### src/rtl/seq_booth_mult.sv
// Sequential radix-4 Booth multiplier: one Booth digit per clock, signed or unsigned per
// transaction, valid/ready handshakes on both sides.
module seq_booth_mult #(
  parameter int unsigned WIDTH = 8
) (
  input  logic               clk,
  input  logic               rst_n,
  input  logic               in_valid,
  output logic               in_ready,
  input  logic [WIDTH-1:0]   a,
  input  logic [WIDTH-1:0]   b,
  input  logic               signed_mode,
  output logic               out_valid,
  input  logic               out_ready,
  output logic [2*WIDTH-1:0] prod,
  output logic               busy
);

  localparam int unsigned W2   = WIDTH + 2;
  localparam int unsigned N    = W2 / 2;
  localparam int unsigned CntW = $clog2(N);

  if ((WIDTH < 4) || (WIDTH % 2 != 0)) begin : g_width_check
    $error("seq_booth_mult: WIDTH must be even and >= 4");
  end

  typedef enum logic [1:0] {StIdle, StCalc, StDone} state_e;

  state_e              state_q, state_d;
  logic [W2-1:0]       mcand_q;
  logic [W2+1:0]       hi_q;
  logic [W2-1:0]       lo_q;
  logic                bprev_q;
  logic [CntW-1:0]     cnt_q;
  logic [2*WIDTH-1:0]  prod_q;

  logic [2:0]          win;
  logic [W2+1:0]       mcand_ext;
  logic [W2+1:0]       pp;
  logic [W2+1:0]       sum;
  logic [2*W2+1:0]     shifted;
  logic                last;

  // Datapath: {hi, lo} is the running product; lo starts as the multiplier and shifts out
  // two bits per step, so the Booth window is always lo[1:0] plus the last bit shifted out.
  always_comb begin
    win       = {lo_q[1:0], bprev_q};
    mcand_ext = {{2{mcand_q[W2-1]}}, mcand_q};
    pp        = '0;
    unique case (win)
      3'b000, 3'b111: pp = '0;
      3'b001, 3'b010: pp = mcand_ext;
      3'b011:         pp = mcand_ext << 1;
      3'b100:         pp = -(mcand_ext << 1);
      3'b101, 3'b110: pp = -mcand_ext;
      default:        pp = '0;
    endcase
    sum     = hi_q + pp;
    shifted = $signed({sum, lo_q}) >>> 2;
    last    = (cnt_q == CntW'(N - 1));
  end

  always_ff @(posedge clk or negedge rst_n) begin
    if (!rst_n) begin
      mcand_q <= '0;
      hi_q    <= '0;
      lo_q    <= '0;
      bprev_q <= 1'b0;
      cnt_q   <= '0;
      prod_q  <= '0;
    end else begin
      unique case (state_q)
        StIdle: begin
          if (in_valid) begin
            // Zero-extension lets unsigned operands run through the signed datapath.
            mcand_q <= {{2{signed_mode & a[WIDTH-1]}}, a};
            lo_q    <= {{2{signed_mode & b[WIDTH-1]}}, b};
            hi_q    <= '0;
            bprev_q <= 1'b0;
            cnt_q   <= '0;
          end
        end
        StCalc: begin
          hi_q    <= shifted[2*W2+1:W2];
          lo_q    <= shifted[W2-1:0];
          bprev_q <= lo_q[1];
          cnt_q   <= cnt_q + CntW'(1);
          if (last) begin
            prod_q <= shifted[2*WIDTH-1:0];
          end
        end
        default: ;
      endcase
    end
  end

  // FSM state register
  always_ff @(posedge clk or negedge rst_n) begin
    if (!rst_n) begin
      state_q <= StIdle;
    end else begin
      state_q <= state_d;
    end
  end

  // FSM next state
  always_comb begin
    state_d = state_q;
    unique case (state_q)
      StIdle:  if (in_valid)  state_d = StCalc;
      StCalc:  if (last)      state_d = StDone;
      StDone:  if (out_ready) state_d = StIdle;
      default:                state_d = StIdle;
    endcase
  end

  // FSM outputs
  always_comb begin
    in_ready  = (state_q == StIdle);
    out_valid = (state_q == StDone);
    busy      = (state_q != StIdle);
  end

  assign prod = prod_q;

endmodule

### config.mk
export PLATFORM = asap7
export DESIGN_NAME = seq_booth_mult
export DESIGN_NICKNAME = d
export VERILOG_FILES = /design/src/rtl/seq_booth_mult.sv
export SDC_FILE = /design/constraint.sdc
export NUM_CORES = 1
export LEC_CHECK = 0
export ABC_AREA = 1
export ABC_CLOCK_PERIOD_IN_PS = 393
export BUFFER_PORTS_ARGS = -buffer_cell BUFx2_ASAP7_75t_R
export CAP_MARGIN = 25
export CORE_ASPECT_RATIO = 1.4
export CORE_MARGIN = 1
export CORE_UTILIZATION = 45
export CORNER = TC
export CTS_CLUSTER_DIAMETER = 10
export DETAILED_ROUTE_END_ITERATION = 16
export PLACE_DENSITY_LB_ADDON = 0.3
export SLEW_MARGIN = 40
export SYNTH_ARGS = -nofsm -noshare
export SYNTH_HDL_FRONTEND = slang
export SYNTH_SLANG_ARGS = --single-unit
### constraint.sdc
# times in ps, capacitances in fF
create_clock -name clk -period 393 [get_ports clk]
set_input_delay 39.3 -clock clk [delete_from_list [all_inputs] [get_ports clk]]
set_output_delay 39.3 -clock clk [all_outputs]
set_load 2 [all_outputs]
After elaboration in Yosys (flattened, before gate mapping)
Cells that the tools add are included.

cells by class
  bitwise gates (word level) = 2
  multiplexer cells = 13
  equality and inequality tests = 13
  add/sub/neg operators = 4
  reductions and logical operators = 11

operators with widths
  kind                                                  count
  case mux 12 bit (5 select lines)                      1
  negator 12 bit                                        2
  case mux 12 bit (2 select lines)                      1
  case mux 10 bit (2 select lines)                      1
  equality test 3 bit (second input constant)           5
  adder 12 bit                                          1
  2-to-1 mux 12 bit                                     1
  2-to-1 mux 10 bit                                     1
  equality test 3 x 2 -> 1 bit (second input constant)  2
  2-to-1 mux 2 bit                                      3
  case mux 2 bit (3 select lines)                       1
  case mux 3 bit (2 select lines)                       1
  AND reduction 2 bit                                   3
  OR reduction 2 bit                                    3
  inequality test 2 bit (second input constant)         2
  nonzero test 2 bit                                    2
  adder 3 x 1 -> 3 bit (second input constant)          1
  equality test 3 x 1 -> 1 bit (second input constant)  1
  logical NOT 3 bit                                     1
  2-to-1 mux 3 bit                                      1
  AND reduction 3 bit                                   1
  AND 1 bit                                             2
  equality test 2 x 1 -> 1 bit (second input constant)  1
  equality test 2 bit (second input constant)           1
  other kinds (4)                                       4

word-level totals
  output and inout port bits = 19
  word-level logic and storage cells = 50
  bits in registers = 53
  bits of input ports = 21

Longest topological paths before layout
Gate-level depths: netlist of the first run.

  depth in word-level cells = 5
  mapped depth = 15
  depth with buffers taken out = 15

Worst setup path after synthesis of the first run
OpenSTA, ideal clock, no wires.

  path kind = register -> register
  start point = register bprev_q
  end point = register hi_q[5]
  required time = 364.6 ps
  path buffers = 0
  path slack = -54.6 ps
  stages on the path, launching flop included = 16
  arrival time = 419.2 ps
  library setup time = 28.4 ps
  clock period less this slack = 447.6 ps
  path through = DFFASRHQNx1 NOR2x1 NAND2x2 INVx1 OA21x2 AO221x1 FAx1 INVx1 FAx1 INVx1 OAI21x1 AOI21x1 NAND3x1 NAND2x1 XOR2x2 OAI21x1

on the way
  longest elaborated chain between the ends = 5
  elaborated cells on any way between the ends = 14
  those cells by class = add/sub: 1; eq/ne: 7; mux: 2; reduce/logical: 4

ends and longest elaborated chain
  element                                      line  RTL
  start: declaration                           33    logic bprev_q;
  start signal: assignment                     86    bprev_q <= lo_q[1];
  equality test 3 bit (tied with other cells)  50    unique case (win)
  OR reduction 2 bit                           50
  case mux 12 bit (5 select lines) (*)         50
  adder 12 bit (*)                             58    sum = hi_q + pp;
  case mux 12 bit (2 select lines) (*)         72    unique case (state_q)
  end signal: assignment                       84    hi_q <= shifted[2*W2+1:W2];
  end: declaration                             31    logic [W2+1:0] hi_q;

Every way passes the cells marked *; elsewhere a longest branch is shown, timed or not.
A chain may end at the register's enable or synchronous reset.

Worst setup path after layout of the first run
Same ends and word-level chain as after synthesis.

==> flow_summary.ini, run 1 <==
[timing]
fin_ws_ps = -25.21
min_period_ps = 418.2
hold_slack_ps = -1.531
finalHoldViolCount = 3
setup_viol = 11
slew_headroom = 0.5156
fin_crit_sh = 1.064
worstMarginPinSlew_ps = 155.0
grt_setup_unrepaired = true
fin_skew_ps = 3.591
final.setup.tns_ps = -183.6
maxSlewViolCount = 0
fmax_mhz = 2391

[synth]
synth_top_cell_by_area = DFFASRHQNx1
async_flop_share = 1.000
ys_seq_area_frac = 0.3621
synthCells = 396
ys_warn_count = 1
synth.distinct_cells = 35
ys.flop_type = DFFASRHQNx1
synth_top_area_frac = 0.3621
syn_area_um2 = 52.34
synth_seq_cells = 50
synth.top_cells.by_area = DFFASRHQNx1 36%, AO21x1 6.2%, NOR2x1 6.2%
yosys-top-cells-count = 71 x INVx1, 50 x DFFASRHQNx1, 37 x AO21x1, 37 x NOR2x1, 27 x NAND2x1
synth.avg_cell_area_um2 = 0.1322
post-synth-top-count-cell = INVx1

[clock_tree]
cts_resized = 0
cts_buffer_depth = 2
htreeDepth = 2
cts_tree = done
cts_sinks = 50
path_clk_slew_ps = 29
clk_latency_ps = 59
cts-buffers-inserted = 5
root_buffer = BUFx4

[floorplan]
start_util = 0.4645
rows = 46
die_w_um = 11.11
die_y_um = 14.76
dieArea_um2 = 164.0
fp.coreArea_um2 = 112.7
pin_count = 40

[critical_path]
crit_slowest_cell = DFFASRHQNx1
slowest_delay_ps = 77
crit_family = compound AO/OA/AOI/OAI gates
rr_startpoint = bprev_q
path_buf_inv = 3
critPathKind = reg2reg
timing.rr.end = hi_q[5]
endpoint_kind = flop
worstPathArrival_ps = 458
required_ps = 433
start_kind = flop
path_cells = NOR2x1, NAND2x2, INVx2, OA21x2, AO221x1, FAx1, INVx1, FAx1, INVx1, OAI21x1, AOI21x1, NAND3x1, NAND2x1, XOR2x2, OAI21x1
ff2ff_setup_slack_ps = -25
critPathMaxFanout = 4
rr_worst_depth = 15

[route]
wl_m3_um = 632
postRouteAntennaNets = 0
wl_m2_um = 332
drt_wl_total_um = 1042
vias_per_cell = 6.011
vias = 3715
first_pass_iters = 3
wl_per_cell_um = 1.686
drt-initial-drc-count = 47
drc_errors = 0
wl_m4_um = 47

[run_status]
outcome = complete, but fails checks
violations = negative hold slack, negative setup slack

[global_routing]
gr-usage-m3 = 0.2046
grt_use_total = 0.08229
grt-ovfl-total = 0
grt_max_degree = 51
grt_pass1_vias = 3716
grt_pass1_wl_um = 1717
grt_busiest_layer = M3
grtUsagem4 = 0.01426
grtUsagem2 = 0.1510

[finish]
nFillCells = 614
multi_input_area_um2 = 28.30
drive_gt1_frac = 0.3004
syn2layout_area_growth_pct = 21.81
stdcell_count = 618
antenna_cells = 0
seqCellArea_um2 = 18.95
nets = 548

[placed_design]
io_buffers = 39
place_congestion = 0.5676
dp_hpwl_um = 829
dp_cells = 600

[worst_hold_path]
hold_class = in2async

[job]
cap_violations = 0
## routing by layer
layer,vias up,part of all wire
M7,-,0
M6,0,0
M5,0,0.028
M4,33,0.045
M3,145,0.61
M2,2074,0.32
M1,1463,-
## layout by cell type, fill, tap and decap left out, drive strengths merged
cell,instances
NAND3,10
AO221,3
INV,79
NOR2,45
NOR3,4
AO32,3
OA21,5
AOI22,2
FA,2
AO22,8
AND3,15
AND2,12
DFFASRHQN,50
BUF,96
NAND2,33
XOR2,17
OAI22,6
AO21,37
AOI21,21
TIEHI,50
OR3,2
OAI21,24
XNOR2,1
MAJ,1
## worst max path at each step
stage / from / endpoint / slack [ps] / depth (start not counted)
after CTS: lo_q[0] / hi_q[5] / -28 / 15
after global placement: lo_q[0] / prod[15] / -21 / 15
after detailed placement: lo_q[0] / prod[15] / -28 / 15
after floorplan: bprev_q / hi_q[5] / -42 / 15
after global routing: bprev_q / hi_q[5] / -42 / 15
final: bprev_q / hi_q[5] / -25 / 15
## stage by stage
step / area (um2) / setup WS, ps / utilization
final: 63.76 / -25.21 / 0.5659
after global routing: 63.76 / -42.34 / 0.5659
after floorplan: 54.50 / -42.15 / -
after global placement: 62.24 / -20.89 / 0.5524
after detailed placement: 62.26 / -28.06 / 0.5525
after CTS: 63.67 / -28.46 / 0.5651
## cell families after synthesis
group | count (synthesis) | share of synthesized area
AOI/OAI and AO/OA | 109 | 0.2295
xor gates and xnor gates | 18 | 0.05515
adders and majority gates | 3 | 0.01031
buffers and inverters | 94 | 0.09638
DFF | 50 | 0.3621
other | 1 | 0.0008357
and+or+nand+nor | 121 | 0.2457
## flip-flops by register name, summed over array words and instances, names as in the netlist
| register | count |
|---|---|
| bprev_q | 1 |
| prod | 16 |
| mcand_q | 9 |
| cnt_q | 3 |
| hi_q | 9 |
| lo_q | 10 |
| state_q | 2 |
## final cells by class
cell class / count / share of cell area
Sequential cell: 50 / 0.2973
Timing Repair Buffer: 90 / 0.1157
Clock buffer: 6 / 0.009147
Tap cell: 92 / 0.04208
Clock inverter: 2 / 0.002515
Tie cell: 50 / 0.03430
Multi-Input combinational cell: 251 / 0.4439
Inverter: 77 / 0.05511
## timing repair
action | 4_1_cts | 5_1_grt
endpoints found under the hold margin | 8 | 0
setup buffers | 1 | 1
hold buffers | 8 | 0
endpoints found under the setup margin | 11 | 11
pin swaps | 3 | 1
Power of run 1 is left out: the tool's default activity adds up to more than one toggle a clock period on the data nets, which glitch-free logic cannot reach.
==> run 2: changes to the inputs <==
- CTS_CLUSTER_DIAMETER: 10 -> default
- CTS_CLUSTER_SIZE: default -> 14
- REMOVE_ABC_BUFFERS: default -> 1
==> run 2 against run 1 <==
Compared with the run above: the run ends with negative setup slack unresolved; core utilization decreased by 0.052 points; global-route usage decreased by 0.094 points; cell area about the same; sequential share of layout area about the same; fmax decreased by 0.32%; largest cell class unchanged; critical path type unchanged; critical path depth unchanged; first-iteration DRC count increased by 4.3%; routed wire length decreased by 0.58%; register-to-register slack about the same; die area unchanged.
==> flow_summary.ini, run 2 (synthesis gave the netlist of run 1 again) <==
[floorplan]
die_w_um = 11.11
start_util = 0.4645
die_y_um = 14.76
pin_count = 40
fp.coreArea_um2 = 112.7
rows = 46
dieArea_um2 = 164.0

[global_routing]
grt_use_total = 0.08135
grt_pass1_wl_um = 1712
grt-ovfl-total = 0
grt_max_degree = 51
grt_pass1_vias = 3754

[placed_design]
dp_hpwl_um = 827.9
io_buffers = 39
place_congestion = 0.5560
dp_worst_setup_slack_ps = -39.42

[timing]
worstMarginPinSlew_ps = 174.6
grt_setup_unrepaired = true
setup_viol = 11
finalHoldViolCount = 0
fin_crit_sh = 1.068
slew_headroom = 0.4543
fin_skew_ps = 5.119
maxSlewViolCount = 0
hold_slack_ps = 3.107
min_period_ps = 419.6
fin_ws_ps = -26.56
fmax_mhz = 2383

[critical_path]
required_ps = 432
crit_family = compound AO/OA/AOI/OAI gates
path_cells = NOR2x1, NAND2x2, INVx2, OA21x2, AO221x1, FAx1, INVx1, FAx1, INVx1, OAI21x1, AOI21x1, NAND3x1, NAND2x1, XOR2x2, OAI21x1
critPathMaxFanout = 4
slowest_delay_ps = 77
crit_slowest_cell = DFFASRHQNx1
endpoint_kind = flop
start_kind = flop
path_buf_inv = 3
critPathKind = reg2reg
worstPathArrival_ps = 459

[finish]
final_common_cell = INVx1
seqCellArea_um2 = 18.95
final_cell_mix = 70 x INVx1, 50 x DFFASRHQNx1, 50 x TIEHIx1, 48 x BUFx2
largest_register_ffs = 16
syn2layout_area_growth_pct = 21.70
drive_gt1_frac = 0.2923
nets = 542
nFillCells = 628
antenna_cells = 0
fin_util = 0.5653
multi_input_area_um2 = 28.30

[clock_tree]
cts_buffer_depth = 2
cts_tree = done
path_clk_slew_ps = 30
htreeDepth = 2
clk_latency_ps = 61
cts-buffers-inserted = 5
root_buffer = BUFx4
cts_sinks = 50

[run_status]
violations = negative setup slack
outcome = complete, but fails checks

[route]
first_pass_iters = 4
vias = 3626
postRouteAntennaNets = 0
drt_wl_total_um = 1036
drc_errors = 0
vias_per_cell = 5.925
drt-initial-drc-count = 49
wl_per_cell_um = 1.693

[job]
cap_violations = 0

[worst_hold_path]
hold_class = in2reg
## run 2: cell types whose count changed in the layout (fill, tap and decap cells not counted), sizes merged
| cell | change |
|---|---|
| INV | -2 |
| CKINVDC | +1 |
| BUF | -5 |
## run 2: layout make-up
class | count | area share
timing repair buffer | 84 | 0.1071
clock inverter | 1 | 0.005035
clock buffer | 7 | 0.01442
tie | 50 | 0.03433
sequential | 50 | 0.2976
tap | 92 | 0.04211
multi-input combinational | 251 | 0.4443
inverter | 77 | 0.05516
## run 2: metal layers
metal / routed length, um / vias to the layer above / track usage
M7: 0 / - / 0
M1: - / 1451 / -
M6: 0 / 0 / 0
M4: 56 / 32 / 0.01622
M5: 33 / 0 / 0.02267
M3: 602 / 133 / 0.1946
M2: 343 / 2010 / 0.1554
## run 2: metrics by stage
step	instances	TNS (ps)	area, um2
5_1_grt	612	-381.5	63.70
2_1_floorplan	428	-435.8	52.94
4_1_cts	609	-209.4	63.45
3_5_place_dp	592	-299.5	61.54
6_report	612	-175.5	63.70
3_3_place_gp	592	-188.8	61.53
## run 2: worst reg2reg max path, stage delays in order, from the launching register on
cell	delay (ps)
DFFASRHQNx1	77
NOR2x1	31
NAND2x2	19
INVx2	10
OA21x2	23
AO221x1	35
FAx1	28
INVx1	23
FAx1	31
INVx1	18
OAI21x1	11
AOI21x1	16
NAND3x1	21
NAND2x1	13
XOR2x2	31
OAI21x1	13
## run 2: path summary, 6_finish.rpt
| path | from | endpoint | slack (ps) | cells past startpoint |
|---|---|---|---|---|
| worst min-delay path | out_ready | state_q[1] | 3 | 3 |
| min in group asynchronous | rst_n | mcand_q[3] | 6 | 2 |
| max in group asynchronous | rst_n | prod[10] | 336 | 2 |
| worst max-delay path | bprev_q | hi_q[5] | -27 | 15 |
| worst max register to register | bprev_q | hi_q[5] | -27 | 15 |
| worst min register to register | cnt_q[2] | cnt_q[2] | 68 | 1 |
## run 2: what timing repair did
action | CTS | global route
pin swaps | 6 | 1
resized for setup | 1 | 0
hold buffers | 9 | 1
hold endpoints to repair | 19 | 1
gates cloned | 0 | 0
endpoints found under the setup margin | 12 | 12
setup buffers | 0 | 2
Power of run 2 is left out for the same reason.
==> run 3: changes to the inputs <==
- RECOVER_POWER: default -> 50
==> run 3 against run 2 <==
Compared with the run above: the flow still finishes with violations (negative setup slack); final cell count unchanged; fmax about the same; sequential cell count unchanged; clock skew up 0.083 ps.
==> flow_summary.ini, run 3 (synthesis gave the netlist of run 1 again) <==
[run_status]
outcome = complete, but fails checks
violations = negative setup slack

[route]
drc_errors = 0
vias = 3617
drt-initial-drc-count = 53
wl_per_cell_um = 1.693
vias_per_cell = 5.910
postRouteAntennaNets = 0
first_pass_iters = 4
drt_wl_total_um = 1036

[floorplan]
die_y_um = 14.76
pin_count = 40
fp.coreArea_um2 = 112.7
dieArea_um2 = 164.0
start_util = 0.4645
die_w_um = 11.11
rows = 46

[critical_path]
critPathMaxFanout = 4
endpoint_kind = flop
rr_startpoint = bprev_q
required_ps = 432
start_kind = flop
critPathKind = reg2reg
setup.worst_path.start = bprev_q
worstPathArrival_ps = 459

[global_routing]
grt_pass1_vias = 3754
grt_max_degree = 51
grt-ovfl-total = 0
grt_pass1_wl_um = 1712
grt_use_total = 0.08135

[job]
cap_violations = 0

[clock_tree]
cts-buffers-inserted = 5
root_buffer = BUFx4
cts_buffer_depth = 2
clk_latency_ps = 61
htreeDepth = 2
cts_tree = done
path_clk_slew_ps = 30
cts_sinks = 50

[worst_hold_path]
hold_class = in2reg
hold_start = out_ready

[timing]
worstMarginPinSlew_ps = 233.0
fin_skew_ps = 5.203
fmax_mhz = 2383
min_period_ps = 419.7
maxSlewViolCount = 0
setup_viol = 11
grt_setup_unrepaired = true
fin_ws_ps = -26.66
fin_crit_sh = 1.068
finalHoldViolCount = 0
slew_headroom = 0.2718

[finish]
syn2layout_area_growth_pct = 21.64
final_common_cell = INVx1
multi_input_area_um2 = 28.30
final_cell_mix = 70 x INVx1, 50 x DFFASRHQNx1, 50 x TIEHIx1, 50 x BUFx2
antenna_cells = 0
final_cell_area_um2 = 63.67
largest_register_ffs = 16
nFillCells = 629
seqCellArea_um2 = 18.95
nets = 542
drive_gt1_frac = 0.2923

[placed_design]
place_area_um2 = 61.54
place_congestion = 0.5560
io_buffers = 39
dp_worst_setup_slack_ps = -39.42
dp_hpwl_um = 827.9
-- run 3: changes by cell type in the layout (fill, tap and decap cells not counted) --
cell,change
BUFx2,+2
BUFx3,-2
-- run 3: timing repair --
action,CTS,global route
setup buffers,0,2
hold buffers,9,1
hold endpoints to repair,19,1
gates resized for setup,1,0
endpoints found under the setup margin,12,12
pin swaps,6,1
-- run 3: path summary, 6_finish.rpt --
path	to	slack, ps	cells after the start
min reg2reg	cnt_q[2]	68	1
max	hi_q[5]	-27	15
max in group asynchronous	prod[10]	308	2
max reg2reg	hi_q[5]	-27	15
min	state_q[1]	3	3
min in group asynchronous	mcand_q[7]	31	2
-- run 3: per-stage QoR --
| step | std cells | util | TNS, ps | hold slack, ps |
|---|---|---|---|---|
| floorplan | 428 | - | -435.8 | 18.14 |
| global placement | 592 | 0.5461 | -188.8 | 63.91 |
| detailed placement | 592 | 0.5462 | -299.5 | 64.26 |
| CTS | 609 | 0.5631 | -209.4 | 1.638 |
| global route | 612 | 0.5651 | -381.5 | 0.06741 |
| finish | 612 | 0.5651 | -177.1 | 3.244 |
-- run 3: cell type report --
cell class	count	share of cell area
Tie cell	50	0.03435
Tap cell	92	0.04213
Inverter	77	0.05519
Timing Repair Buffer	84	0.1067
Multi-Input combinational cell	251	0.4445
Clock buffer	7	0.01443
Sequential cell	50	0.2977
Clock inverter	1	0.005038
-- run 3: metal layers --
| layer | global-route usage | wire (um) | part of all wire |
|---|---|---|---|
| M7 | 0 | 0 | 0 |
| M6 | 0 | 0 | 0 |
| M5 | 0.02267 | 33 | 0.032 |
| M4 | 0.01622 | 56 | 0.054 |
| M3 | 0.1946 | 603 | 0.58 |
| M2 | 0.1554 | 342 | 0.33 |
-- run 3: critical path, stage by stage (launching register included) --
cell,delay (ps)
DFFASRHQNx1,77
NOR2x1,31
NAND2x2,18
INVx2,10
OA21x2,23
AO221x1,35
FAx1,28
INVx1,23
FAx1,31
INVx1,18
OAI21x1,11
AOI21x1,16
NAND3x1,21
NAND2x1,13
XOR2x2,31
OAI21x1,12
Power of run 3 is left out for the same reason.
